**src/rtl/ps2_letter_queue.sv**
```systemverilog
// PS/2 Set-2 byte stream to letter-code queue: tracks F0/E0 prefixes, filters held-key
// repeats, and buffers decoded letters in a small FIFO with a valid/ready output.
module ps2_letter_queue #(
    parameter int unsigned FIFO_DEPTH    = 4,
    parameter int unsigned CODE_W        = 5,
    parameter int unsigned REPEAT_FILTER = 1,
    parameter int unsigned ENABLE_ENTER  = 1,
    localparam int unsigned PTR_W        = $clog2(FIFO_DEPTH),
    localparam int unsigned CNT_W        = PTR_W + 1
) (
    input  logic              clk,
    input  logic              resetn,
    input  logic [7:0]        scan_code,
    input  logic              scan_valid,
    output logic [CODE_W-1:0] letter,
    output logic              letter_valid,
    input  logic              letter_ready,
    output logic [CNT_W-1:0]  fifo_count,
    output logic              overflow,
    output logic              key_held
);

    localparam logic [7:0] BREAK_PREFIX = 8'hF0;
    localparam logic [7:0] EXT_PREFIX   = 8'hE0;

    typedef enum logic [1:0] {
        S_IDLE,
        S_BRK,
        S_EXT,
        S_EXT_BRK
    } state_e;

    state_e              state_q, state_d;
    logic                key_held_q, key_held_d;
    logic [7:0]          held_code_q, held_code_d;
    logic                push_q, push_d;
    logic [CODE_W-1:0]   push_code_q, push_code_d;

    logic [CODE_W-1:0]   mem_q [FIFO_DEPTH];
    logic [CODE_W-1:0]   mem_d [FIFO_DEPTH];
    logic [PTR_W-1:0]    wr_ptr_q, wr_ptr_d;
    logic [PTR_W-1:0]    rd_ptr_q, rd_ptr_d;
    logic [CNT_W-1:0]    count_q, count_d;
    logic [CODE_W-1:0]   letter_q, letter_d;
    logic                letter_valid_q, letter_valid_d;
    logic                overflow_q, overflow_d;

    logic                map_hit_c;
    logic [CODE_W-1:0]   map_code_c;
    logic                pop_c;
    logic                full_c;
    logic                do_push_c;

    // Set-2 make code to letter code
    always_comb begin
        map_hit_c  = 1'b1;
        map_code_c = '0;
        case (scan_code)
            8'h1C: map_code_c = CODE_W'(0);
            8'h32: map_code_c = CODE_W'(1);
            8'h21: map_code_c = CODE_W'(2);
            8'h23: map_code_c = CODE_W'(3);
            8'h24: map_code_c = CODE_W'(4);
            8'h2B: map_code_c = CODE_W'(5);
            8'h34: map_code_c = CODE_W'(6);
            8'h33: map_code_c = CODE_W'(7);
            8'h43: map_code_c = CODE_W'(8);
            8'h3B: map_code_c = CODE_W'(9);
            8'h42: map_code_c = CODE_W'(10);
            8'h4B: map_code_c = CODE_W'(11);
            8'h3A: map_code_c = CODE_W'(12);
            8'h31: map_code_c = CODE_W'(13);
            8'h44: map_code_c = CODE_W'(14);
            8'h4D: map_code_c = CODE_W'(15);
            8'h15: map_code_c = CODE_W'(16);
            8'h2D: map_code_c = CODE_W'(17);
            8'h1B: map_code_c = CODE_W'(18);
            8'h2C: map_code_c = CODE_W'(19);
            8'h3C: map_code_c = CODE_W'(20);
            8'h2A: map_code_c = CODE_W'(21);
            8'h1D: map_code_c = CODE_W'(22);
            8'h22: map_code_c = CODE_W'(23);
            8'h35: map_code_c = CODE_W'(24);
            8'h1A: map_code_c = CODE_W'(25);
            8'h5A: begin
                map_hit_c  = (ENABLE_ENTER != 0);
                map_code_c = CODE_W'(26);
            end
            default: map_hit_c = 1'b0;
        endcase
    end

    // Prefix FSM and held-key tracking; a make event is staged in push_q for the FIFO
    always_comb begin
        state_d     = state_q;
        key_held_d  = key_held_q;
        held_code_d = held_code_q;
        push_d      = 1'b0;
        push_code_d = push_code_q;
        if (scan_valid) begin
            case (state_q)
                S_IDLE: begin
                    if (scan_code == BREAK_PREFIX) begin
                        state_d = S_BRK;
                    end else if (scan_code == EXT_PREFIX) begin
                        state_d = S_EXT;
                    end else if (map_hit_c) begin
                        if (!((REPEAT_FILTER != 0) && key_held_q && (scan_code == held_code_q))) begin
                            push_d      = 1'b1;
                            push_code_d = map_code_c;
                            key_held_d  = 1'b1;
                            held_code_d = scan_code;
                        end
                    end
                end
                S_BRK: begin
                    state_d = S_IDLE;
                    if (key_held_q && (scan_code == held_code_q)) begin
                        key_held_d = 1'b0;
                    end
                end
                S_EXT: begin
                    state_d = (scan_code == BREAK_PREFIX) ? S_EXT_BRK : S_IDLE;
                end
                S_EXT_BRK: state_d = S_IDLE;
                default:   state_d = S_IDLE;
            endcase
        end
    end

    // FIFO: a write into a full queue succeeds only when the head leaves in the same cycle
    always_comb begin
        pop_c     = letter_valid_q && letter_ready;
        full_c    = (count_q == CNT_W'(FIFO_DEPTH));
        do_push_c = push_q && (!full_c || pop_c);
        overflow_d = push_q && full_c && !pop_c;
        mem_d = mem_q;
        if (do_push_c) begin
            mem_d[wr_ptr_q] = push_code_q;
        end
        wr_ptr_d = do_push_c ? PTR_W'(wr_ptr_q + 1'b1) : wr_ptr_q;
        rd_ptr_d = pop_c     ? PTR_W'(rd_ptr_q + 1'b1) : rd_ptr_q;
        case ({do_push_c, pop_c})
            2'b10:   count_d = CNT_W'(count_q + 1'b1);
            2'b01:   count_d = CNT_W'(count_q - 1'b1);
            default: count_d = count_q;
        endcase
        letter_valid_d = (count_d != '0);
        letter_d       = (count_d != '0) ? mem_d[rd_ptr_d] : letter_q;
    end

    always_ff @(posedge clk) begin
        if (!resetn) begin
            state_q        <= S_IDLE;
            key_held_q     <= 1'b0;
            held_code_q    <= '0;
            push_q         <= 1'b0;
            push_code_q    <= '0;
            wr_ptr_q       <= '0;
            rd_ptr_q       <= '0;
            count_q        <= '0;
            letter_q       <= '0;
            letter_valid_q <= 1'b0;
            overflow_q     <= 1'b0;
            for (int i = 0; i < int'(FIFO_DEPTH); i++) begin
                mem_q[i] <= '0;
            end
        end else begin
            state_q        <= state_d;
            key_held_q     <= key_held_d;
            held_code_q    <= held_code_d;
            push_q         <= push_d;
            push_code_q    <= push_code_d;
            wr_ptr_q       <= wr_ptr_d;
            rd_ptr_q       <= rd_ptr_d;
            count_q        <= count_d;
            letter_q       <= letter_d;
            letter_valid_q <= letter_valid_d;
            overflow_q     <= overflow_d;
            for (int i = 0; i < int'(FIFO_DEPTH); i++) begin
                mem_q[i] <= mem_d[i];
            end
        end
    end

    assign letter       = letter_q;
    assign letter_valid = letter_valid_q;
    assign fifo_count   = count_q;
    assign overflow     = overflow_q;
    assign key_held     = key_held_q;

endmodule

```
**config.mk**
```make
export PLATFORM = asap7
export DESIGN_NAME = ps2_letter_queue
export DESIGN_NICKNAME = d
export VERILOG_FILES = /design/src/rtl/ps2_letter_queue.sv
export SDC_FILE = /design/constraint.sdc
export NUM_CORES = 1
export LEC_CHECK = 0
export BUFFER_PORTS_ARGS = -buffer_cell BUFx2_ASAP7_75t_R
export CAP_MARGIN = 30
export CORE_MARGIN = 1
export CORE_UTILIZATION = 45
export CORNER = TC
export DETAILED_ROUTE_END_ITERATION = 12
export HOLD_SLACK_MARGIN = 5.0
export PLACE_DENSITY = 0.69
export SLEW_MARGIN = 20
export SYNTH_ARGS = -nofsm -noshare
export SYNTH_HDL_FRONTEND = slang
export SYNTH_SLANG_ARGS = --single-unit
export TNS_END_PERCENT = 10
```
**constraint.sdc**
```tcl
# times in ps, capacitances in fF
create_clock -name clk -period 405 [get_ports clk]
set_clock_uncertainty 5 [all_clocks]
set_input_delay 81 -clock clk [delete_from_list [all_inputs] [get_ports clk]]
set_output_delay 81 -clock clk [all_outputs]
set_load 0.5 [all_outputs]
```
# After elaboration in Yosys (flattened, before gate mapping)
# Index checks and enable logic that the tools add are counted.
# classes
mux	22
n_lt_le_gt_ge	3
n_bitwise	9
eq_ne	42
reduce_logical	18
add_sub_neg	4
# ops
cell	count
5-bit one-hot mux with 26 select lines	1
8-bit by 6-bit == test with 1-bit output, second input constant	16
8-bit by 7-bit == test with 1-bit output, second input constant	6
8-bit by 5-bit == test with 1-bit output, second input constant	5
27-bit OR reduction	1
20-bit bitwise mux	1
20-bit two-way mux	1
8-bit == test, second input constant	2
5-bit two-way mux	3
5-bit binary-select mux with 2-bit select	1
5-bit demux with 2-bit select	1
2-bit != test, second input constant	5
8-bit == test	1
2-bit two-way mux	4
1-bit two-way mux	7
1-bit NOT	7
7-bit AND reduction	1
2-bit == test, second input constant	3
3-bit >= comparator, second input constant	2
1-bit logical AND	6
2-bit NOT with 3-bit output	2
2-bit one-hot mux with 3 select lines	1
3-bit one-hot mux with 2 select lines	1
6-bit AND reduction	1
16 further kinds	19
# totals
out_inout_bits	11
register_bits	51

# Depth between registers and ports, before layout
# Gate-level depths: netlist (run 1).
# depth
ltp_word	10
mapped_depth	9

# Least setup slack after synthesis (run 1)
# No wires, ideal clock.
# synth_path
kind	input to register
startpoint	input scan_code[5]
endpoint	register held_code_q[0]
stages	9
slack_ps	45.7
arrival_ps	334.2
t_required_ps	379.9
cell_sequence	BUFx3 XNOR2x1 OR5x1 OR4x1 OAI21x1 OA31x2 BUFx6f AO21x1 OA211x2
# synth_between
elab_chain_cells	4
word_cells_on_any_way	37
cone_classes	30 x eq/ne; 1 x mux; 3 x bitwise; 3 x reduce/logical
# synth_lines
item	line_no	rtl
start: declaration	13	input logic [7:0] scan_code,
8-bit by 7-bit == test with 1-bit output, or another cell as far along	58	case (scan_code)
27-bit OR reduction (no source line) or 1-bit logical AND (tied branches)	--	
1-bit two-way mux or 1-bit NOT (tied branches)	--	
6-bit AND reduction (no source line) *	--	
end signal: assignment	171	held_code_q <= held_code_d;
end: declaration	35	logic [7:0] held_code_q, held_code_d;
# Mark *: on every way between the ends. The rest lies on a longest branch, timed or not.
# A chain may end at the register's enable or synchronous reset.

# Worst setup path after layout (run 1)
# layout_path
startpoint	register held_code_q[7]
endpoint	register push_code_q[4]
# layout_between
elab_chain_cells	4
# layout_lines
item	line_no	rtl
8-bit == test	108	if (!((REPEAT_FILTER != 0) && key_held_q && (scan_code == held_code_q))) begin
1-bit logical AND	108	
1-bit NOT (no source line)	--	
6-bit AND reduction (no source line)	--	
end signal: assignment	173	push_code_q <= push_code_d;
end: declaration	37	logic [CODE_W-1:0] push_code_q, push_code_d;
# Every way passes these cells.

==> impl_metrics.env, run 1 <==
export IMPL_place_congestion=0.5345
export IMPL_post_drt_wl_per_cell_um=1.786
export IMPL_synth_ff_type="DFFHQNx1"
export IMPL_dr_pass1_iters=2
export IMPL_yosysMostFrequentCell="DFFHQNx1"
export IMPL_endpoint_kind="register"
export IMPL_fin_crit_sh_pct=86.49
export IMPL_yosys_warnings=1
export IMPL_first_iter_violations=93
export IMPL_power_density_mw_per_mm2=6650
export IMPL_slew_headroom_pct=53.07
export IMPL_grt_pass1_vias=3055
export IMPL_wl_m3_um=410
export IMPL_dieArea_um2=143.8
export IMPL_max_slew_worst_pin_slew_ps=150.2
export IMPL_n_antenna_cell=0
export IMPL_initial_utilization_pct=46.51
export IMPL_synthTopCellsByCount="DFFHQNx1 (51), INVx1 (50), OA211x2 (37)"
export IMPL_status="finished, final reports clean"
export IMPL_setup_tns_final_ps=0
export IMPL_rsz0062_at_grt="no"
export IMPL_postCtsResizedCells=0
export IMPL_max_clock_freq_ghz=2.855
export IMPL_cts_clk_slew_worst_paths_ps=47
export IMPL_ant_nets=0
export IMPL_post_cts_setup_buffer_count=0
export IMPL_crit_type="register to register"
export IMPL_area_growth_pct=7.854
export IMPL_layout_drive_gt1_share_pct=36.69
export IMPL_die_w_um=11.99
export IMPL_io_pins=23
export IMPL_drc=0
export IMPL_worstHoldPathType="register to register"
export IMPL_grt_pass1_wl_mm=1.394
export IMPL_dp_hpwl_um=611.2
export IMPL_synth_top_area_share_pct=33.11
export IMPL_synth_top_cell_by_area="DFFHQNx1"
export IMPL_path_max_fanout=14
export IMPL_numCtsBuffers=5
export IMPL_grt_max_degree=51
export IMPL_postCtsHoldBufs=0
export IMPL_synth_area_um2=44.92
export IMPL_grt_ovfl_total=0
export IMPL_syn_nets=381
export IMPL_fillers=491
export IMPL_ir_drop_mv=4.068
export IMPL_worstPathRequired_ps=456
export IMPL_die_h_um=11.99
export IMPL_synth_cells=369
export IMPL_wirelength_um=820
export IMPL_ys_seq_area_share_pct=33.11
export IMPL_drv_slew=0
export IMPL_vias=3303
export IMPL_cts_tree="done"
export IMPL_io_buffer_count=22
export IMPL_clockRootBuffer="BUFx2"
export IMPL_core_area_um2=96.58
export IMPL_period_minus_slack_ps=350.3
export IMPL_clock_path_buffers=2
export IMPL_synth_ff_latch_count=51
export IMPL_power_leakage_nw=47.37
export IMPL_vias_per_cell=7.196
export IMPL_synth_distinct_cells=35
export IMPL_setup_viol=0
export IMPL_grt_usage_pct=7.050
export IMPL_synth_async_reset_ratio_pct=0
export IMPL_rows=36
export IMPL_hold_viol=0
export IMPL_clock_sinks=51
export IMPL_avgSynthCellArea_um2=0.1217
export IMPL_wl_m2_um=334
export IMPL_cp_arrival_ps=401
export IMPL_clock_latency_ps=58
export IMPL_placed_area_um2=47.57
export IMPL_startpoint_type="register"
export IMPL_nets=399
export IMPL_cts_max_level=2
export IMPL_wl_m4_um=63
export IMPL_drv_cap=0
export IMPL_design_area_um2=48.45
export IMPL_synth_area_leaders="DFFHQNx1 (33%), OA211x2 (9.6%), NAND2x1 (5.1%)"
==> worst paths after layout <==
check	from	end	slack, ps	cells after the start
worst max-delay path	held_code_q[7]	push_code_q[4]	55	7
worst min-delay path	letter[3]	letter[3]	44	1
worst max register to register	held_code_q[7]	push_code_q[4]	55	7
worst min register to register	letter[3]	letter[3]	44	1
==> routing by layer <==
layer  part of all wire, %  GRT usage [%]
M2                      41          16.63
M3                      50          14.47
M4                     7.7          1.765
M5                     1.2          1.207
M6                       0              0
M7                       0              0
==> where the power goes <==
group,switching (W),total [W],internal (W),leakage [nW]
registers,0.00000548,0.000162,0.000156,11.2
logic,0.0000399,0.0000754,0.0000354,35.0
clock network,0.0000470,0.0000852,0.0000382,1.13
total,0.0000924,0.000322,0.000230,47.4
==> logic make-up (layout without fill, tap and decap cells) <==
group,after synthesis,count (layout),synth area share (%)
compound gates,104,104,26.26
xor+xnor,14,14,5.128
simple gates,126,126,25.64
buf+inv,74,92,9.867
flops,51,51,33.11
==> state kept, by name (all words and copies together) (netlist names) <==
name          cells
fifo_count        3
held_code_q       8
key_held          1
letter            5
letter_valid      1
mem_q            20
overflow          1
push_code_q       5
push_q            1
rd_ptr_q          2
state_q           2
wr_ptr_q          2
==> worst max-delay path, cell delays in order (launching register included) <==
cell      delay, ps
DFFHQNx1         65
XNOR2x2          38
OR5x1            52
OR4x1            46
OAI21x1          13
OA31x2           52
NAND2x2          33
AO32x1           42
==> layout make-up <==
class	count	area [µm²]	share of cell area (%)
flip-flops and latches	51	14.87	30.70
inverters	52	2.304	4.755
multi-input cells	244	25.62	52.87
clock buffers	6	0.8019	1.655
repair buffers	33	2.683	5.537
clock inverters	1	0.07290	0.1505
well taps	72	2.100	4.333
==> placed cells by master (no fill, tap or decap), drive strengths merged <==
cell type	synthesis	layout
AO22	2	2
AND5	1	1
OA211	37	37
NAND2	27	27
BUF	22	39
INV	52	53
XNOR2	12	12
OR2	5	5
XOR2	2	2
OA31	1	1
OA22	1	1
NOR3	1	1
OA21	16	16
OAI21	2	2
AO222	4	4
AO21	23	23
OAI22	5	5
AND3	24	24
AND4	9	9
OR4	9	9
NOR2	15	15
AND2	24	24
OR5	2	2
AO32	10	10
AOI21	2	2
DFFHQN	51	51
OR3	9	9
AOI22	1	1
==> per-stage QoR <==
step	util, %	setup slack (ps)	hold WS, ps	instances	total power [W]
floorplan	-	45.66	45.21	369	0.0002339
global placement	49.26	10.29	46.37	452	0.0002433
detailed placement	49.26	4.186	46.80	452	0.0002436
CTS	50.17	56.62	45.07	459	0.0003234
global route	50.17	46.81	45.09	459	0.0003319
finish	50.17	54.71	44.42	459	0.0003222
No activity file was read; power rests on OpenSTA's default activity.
==> run 2, diff against run 1 <==
--- a/config.mk
+++ b/config.mk
@@ -7,6 +7,7 @@
 export LEC_CHECK = 0
 export BUFFER_PORTS_ARGS = -buffer_cell BUFx2_ASAP7_75t_R
 export CAP_MARGIN = 30
+export CORE_ASPECT_RATIO = 1.5
 export CORE_MARGIN = 1
 export CORE_UTILIZATION = 45
 export CORNER = TC
==> run 2 against run 1 <==
Sequential share of layout area down 0.11 points. Routed wire length up 3.4%. Critical endpoint is now held_code_q[3]. Largest power group unchanged. Die area rose by 0.56%. Clock-buffer cell count did not move. First-iteration DRC count rose by 24%. Cell count up 3.9%. Fmax rose by 0.57%. Clock power decreased by 13%. Setup slack better by 2.0 ps. Register-to-register slack gained 2 ps. Critical path depth stayed put. Sequential power about the same.
==> impl_metrics.env, run 2 (synthesized netlist as in run 1, its figures left out) <==
export IMPL_status="finished, final reports clean"
export IMPL_cp_arrival_ps=400
export IMPL_power_w=0.0003117
export IMPL_clock_sinks=51
export IMPL_switching_share_pct=29.90
export IMPL_vias=3292
export IMPL_io_buffer_count=22
export IMPL_wirelength_um=848
export IMPL_fin_crit_sh_pct=86.00
export IMPL_post_cts_setup_buffer_count=0
export IMPL_power_density_mw_per_mm2=6410
export IMPL_cts_max_level=2
export IMPL_largest_register="mem_q"
export IMPL_grt_pass1_wl_mm=1.373
export IMPL_worstHoldPathType="register to register"
export IMPL_worstPathRequired_ps=456
export IMPL_setup_tns_final_ps=0
export IMPL_path_max_fanout=14
export IMPL_max_clock_freq_ghz=2.871
export IMPL_reg_top3="mem_q: 20 flops, held_code_q: 8 flops"
export IMPL_final_common_cell="DFFHQNx1"
export IMPL_nets=398
export IMPL_power_switching_w=0.00009320
export IMPL_power_frac_seq_pct=52.0
export IMPL_setup_viol=0
export IMPL_post_drt_wl_per_cell_um=1.778
export IMPL_die_h_um=14.24
export IMPL_fillers=522
export IMPL_grt_usage_pct=7.430
export IMPL_slew_headroom_pct=74.25
export IMPL_startpoint_type="register"
export IMPL_p_int_w=0.0002184
export IMPL_multiInputGateArea_um2=25.62
export IMPL_ant_nets=0
export IMPL_drv_cap=0
export IMPL_dp_hpwl_um=648.3
export IMPL_drc=0
export IMPL_power_frac_comb_pct=24.1
export IMPL_period_minus_slack_ps=348.3
export IMPL_endpoint_kind="register"
export IMPL_design_area_um2=48.62
export IMPL_ir_drop_mv=1.910
export IMPL_grt_ovfl_total=0
export IMPL_dp_slack_ps=1.188
export IMPL_crit_type="register to register"
export IMPL_grt_pass1_vias=3092
export IMPL_postCtsResizedCells=0
export IMPL_dr_pass1_iters=3
export IMPL_drv_slew=0
export IMPL_clock_latency_ps=59
export IMPL_first_iter_violations=115
export IMPL_placed_area_um2=47.90
export IMPL_clock_path_buffers=2
export IMPL_rsz0062_at_grt="no"
export IMPL_rows=45
export IMPL_ff_latch_area_um2=14.87
export IMPL_vias_per_cell=6.901
export IMPL_area_growth_pct=8.244
export IMPL_max_slew_worst_pin_slew_ps=82.40
export IMPL_hold_viol=0
export IMPL_numCtsBuffers=5
export IMPL_dieArea_um2=144.6
export IMPL_place_congestion=0.5907
export IMPL_n_antenna_cell=0
export IMPL_io_pins=23
export IMPL_clockRootBuffer="BUFx4"
export IMPL_die_w_um=10.16
export IMPL_initial_utilization_pct=45.64
export IMPL_final_cell_mix="DFFHQNx1 (51), INVx1 (50), OA211x2 (37), NAND2x1 (26)"
export IMPL_clock_power_share_pct=23.9
export IMPL_cts_clk_slew_worst_paths_ps=28
export IMPL_cts_tree="done"
export IMPL_grt_max_degree=28
export IMPL_largest_reg_flops=20
export IMPL_setup_slack_ps=56.68
export IMPL_layout_drive_gt1_share_pct=36.69
export IMPL_fin_hold_ws_ps=45.47
export IMPL_postCtsHoldBufs=0
export IMPL_core_area_um2=98.42
export IMPL_power_leakage_nw=46.82
==> run 2: cell types whose count changed in the layout (fill, tap and decap cells not counted), sizes merged <==
cell	delta
INV	+1
BUF	-1
==> run 2: power groups by stage <==
stage / combinational [W] / sequential (W) / clock, W
2_1_floorplan: 0.0000661 / 0.000168 / 0
3_3_place_gp: 0.0000742 / 0.000169 / 0
3_5_place_dp: 0.0000746 / 0.000169 / 0
4_1_cts: 0.0000749 / 0.000162 / 0.0000758
5_1_grt: 0.0000781 / 0.000162 / 0.0000794
6_report: 0.0000751 / 0.000162 / 0.0000745
==> run 2: final timing paths <==
check | cells past startpoint | endpoint | start | slack [ps]
hold reg to reg | 1 | letter[3] | letter[3] | 45
hold / removal | 1 | letter[3] | letter[3] | 45
setup / recovery | 7 | held_code_q[3] | held_code_q[1] | 57
setup reg to reg | 7 | held_code_q[3] | held_code_q[1] | 57
==> run 2: layer usage <==
layer	vias to the layer above	GRT usage, %	routed length [µm]
M1	1321	-	-
M2	1777	14.04	276
M3	160	16.95	474
M4	34	1.666	54
M5	0	3.072	43
M6	0	0	0
M7	-	0	0
==> run 2: cell type report <==
class                      count  share of cell area (%)
inverter                      52                   4.738
multi-input combinational    244                   52.68
tap                           90                   5.397
timing repair buffer          32                   5.097
sequential                    51                   30.58
clock buffer                   6                   1.199
clock inverter                 2                  0.2999
==> run 2: per-stage QoR <==
| step | util [%] | cells |
|---|---|---|
| final | 49.41 | 477 |
| after global routing | 49.41 | 477 |
| after floorplan | - | 369 |
| after CTS | 49.41 | 477 |
| after detailed placement | 48.67 | 469 |
| after global placement | 48.67 | 469 |
==> run 2: critical path: stages (launching register included) <==
cell and delay, ps:
DFFHQNx1 62, XNOR2x2 38, OR5x1 55, OR4x1 44, OAI21x1 12, OA31x2 51, NAND2x2 33, OA211x2 42
==> run 3, diff against run 2 <==
--- a/config.mk
+++ b/config.mk
@@ -9,11 +9,11 @@
 export CAP_MARGIN = 30
 export CORE_ASPECT_RATIO = 1.5
 export CORE_MARGIN = 1
-export CORE_UTILIZATION = 45
+export CORE_UTILIZATION = 50
 export CORNER = TC
 export DETAILED_ROUTE_END_ITERATION = 12
 export HOLD_SLACK_MARGIN = 5.0
-export PLACE_DENSITY = 0.69
+export PLACE_DENSITY = 0.75
 export SLEW_MARGIN = 20
 export SYNTH_ARGS = -nofsm -noshare
 export SYNTH_HDL_FRONTEND = slang
==> run 3 against run 2 <==
Sequential share of layout area is 0.12 points lower. Global-route usage is 0.56 points higher. Clock power is 31% higher.
==> impl_metrics.env, run 3 (synthesized netlist as in run 1, its figures left out) <==
export IMPL_path_max_fanout=14
export IMPL_clock_power_share_pct=29.2
export IMPL_post_drt_wl_per_cell_um=1.796
export IMPL_cts_clk_slew_worst_paths_ps=28
export IMPL_first_iter_violations=105
export IMPL_place_congestion=0.6218
export IMPL_power_frac_comb_pct=22.4
export IMPL_vias_per_cell=6.981
export IMPL_power_density_mw_per_mm2=6858
export IMPL_status="finished, final reports clean"
export IMPL_n_antenna_cell=0
export IMPL_die_w_um=9.739
export IMPL_period_minus_slack_ps=348.8
export IMPL_power_leakage_nw=47.47
export IMPL_drv_cap=0
export IMPL_cp_arrival_ps=399
export IMPL_p_int_w=0.0002404
export IMPL_power_switching_w=0.00009429
export IMPL_max_clock_freq_ghz=2.867
export IMPL_clockRootBuffer="BUFx4"
export IMPL_grt_max_degree=51
export IMPL_core_area_um2=86.96
export IMPL_grt_m4_usage_pct=1.954
export IMPL_ant_nets=0
export IMPL_grt_ovfl_total=0
export IMPL_startpoint="held_code_q[1]"
export IMPL_wl_m4_um=45
export IMPL_grt_pass1_vias=3172
export IMPL_endpoint_kind="register"
export IMPL_slowest_stage="DFFHQNx1"
export IMPL_nets=398
export IMPL_cts_tree="done"
export IMPL_numCtsBuffers=5
export IMPL_initial_utilization_pct=51.66
export IMPL_clock_path_buffers=2
export IMPL_power_frac_seq_pct=48.4
export IMPL_fin_crit_sh_pct=86.12
export IMPL_final_common_cell="DFFHQNx1"
export IMPL_setup_tns_final_ps=0
export IMPL_switching_share_pct=28.17
export IMPL_io_pins=23
export IMPL_io_buffer_count=22
export IMPL_slew_headroom_pct=53.41
export IMPL_postCtsHoldBufs=0
export IMPL_grt_usage_pct=7.992
export IMPL_vias=3288
export IMPL_drc=0
export IMPL_startpoint_type="register"
export IMPL_max_slew_worst_pin_slew_ps=149.1
export IMPL_grt_pass1_wl_mm=1.378
export IMPL_setup_viol=0
export IMPL_wl_m3_um=465
export IMPL_final_cell_mix="DFFHQNx1 (51), INVx1 (50), OA211x2 (37), NAND2x1 (26)"
export IMPL_postCtsResizedCells=0
export IMPL_grt_util_m3_pct=18.31
export IMPL_largest_register="mem_q"
export IMPL_wl_m2_um=287
export IMPL_dp_hpwl_um=647.1
export IMPL_wirelength_um=846
export IMPL_cp_slowest_stage_delay_ps=62
export IMPL_hold_viol=0
export IMPL_hp_start="letter[3]"
export IMPL_crit_buf_inv=0
export IMPL_reg2reg_from="held_code_q[1]"
export IMPL_die_h_um=13.61
export IMPL_worstHoldPathType="register to register"
export IMPL_post_cts_setup_buffer_count=0
export IMPL_worstPathRequired_ps=455
export IMPL_clock_sinks=51
export IMPL_worst_path_dominant_cell_family="simple AND/OR/NAND/NOR gates"
export IMPL_rows=42
export IMPL_largest_reg_flops=20
export IMPL_clock_latency_ps=59
export IMPL_layout_drive_gt1_share_pct=36.69
export IMPL_reg_top3="mem_q: 20 flops, held_code_q: 8 flops"
export IMPL_ir_drop_mv=3.106
export IMPL_path_cells="XNOR2x2 -> OR5x1 -> OR4x1 -> OAI21x1 -> OA31x2 -> NAND2x2 -> OA211x2"
export IMPL_crit_type="register to register"
export IMPL_dieArea_um2=132.5
export IMPL_dr_pass1_iters=4
export IMPL_power_w=0.0003348
export IMPL_cts_max_level=2
export IMPL_grtUsagem2_pct=14.41
export IMPL_gr_max_usage_layer="M3"
export IMPL_area_growth_pct=8.666
export IMPL_rsz0062_at_grt="no"
export IMPL_drv_slew=0
## run 3: cell type report
class / count / area [µm²]
clock buffers: 6 / 0.9477
clock inverters: 2 / 0.1458
fillers: 460 / 38.14
inverters: 52 / 2.304
multi-input cells: 244 / 25.62
flip-flops and latches: 51 / 14.87
well taps: 84 / 2.449
repair buffers: 32 / 2.479
## run 3: path summary, 6_finish.rpt
check | endpoint | slack, ps | depth (start not counted)
setup reg to reg | held_code_q[6] | 56 | 7
hold / removal | letter[3] | 46 | 1
setup / recovery | held_code_q[6] | 56 | 7
hold reg to reg | letter[3] | 46 | 1
## run 3: power groups by stage
stage	clock network, W	logic [W]	registers, W
after global routing	0.000103	0.0000783	0.000162
after global placement	0	0.0000740	0.000169
after floorplan	0	0.0000661	0.000168
after detailed placement	0	0.0000743	0.000169
final	0.0000978	0.0000748	0.000162
after CTS	0.0000992	0.0000746	0.000162
## run 3: through the flow
stage / setup WS [ps] / utilization, % / cell area (µm²) / hold WS, ps / cells
detailed placement: 2.142 / 54.88 / 47.72 / 47.09 / 463
finish: 56.23 / 56.14 / 48.81 / 45.87 / 471
global route: 44.83 / 56.14 / 48.81 / 48.08 / 471
global placement: 4.475 / 54.88 / 47.72 / 46.47 / 463
floorplan: 45.66 / - / 44.92 / 45.21 / 369
CTS: 56.76 / 56.14 / 48.81 / 46.42 / 471
## run 3: routing by layer
| metal | vias up | share of wire (%) |
|---|---|---|
| M2 | 1765 | 34 |
| M4 | 42 | 5.3 |
| M1 | 1322 | - |
| M5 | 0 | 5.7 |
| M3 | 159 | 55 |
| M6 | 0 | 0 |
| M7 | - | 0 |
## run 3: worst register-to-register path: cells and delay by family (launching register included)
| family | cells | stage delay, ps |
|---|---|---|
| compound gates | 3 | 106 |
| xor+xnor | 1 | 38 |
| simple gates | 3 | 134 |
| flops | 1 | 62 |
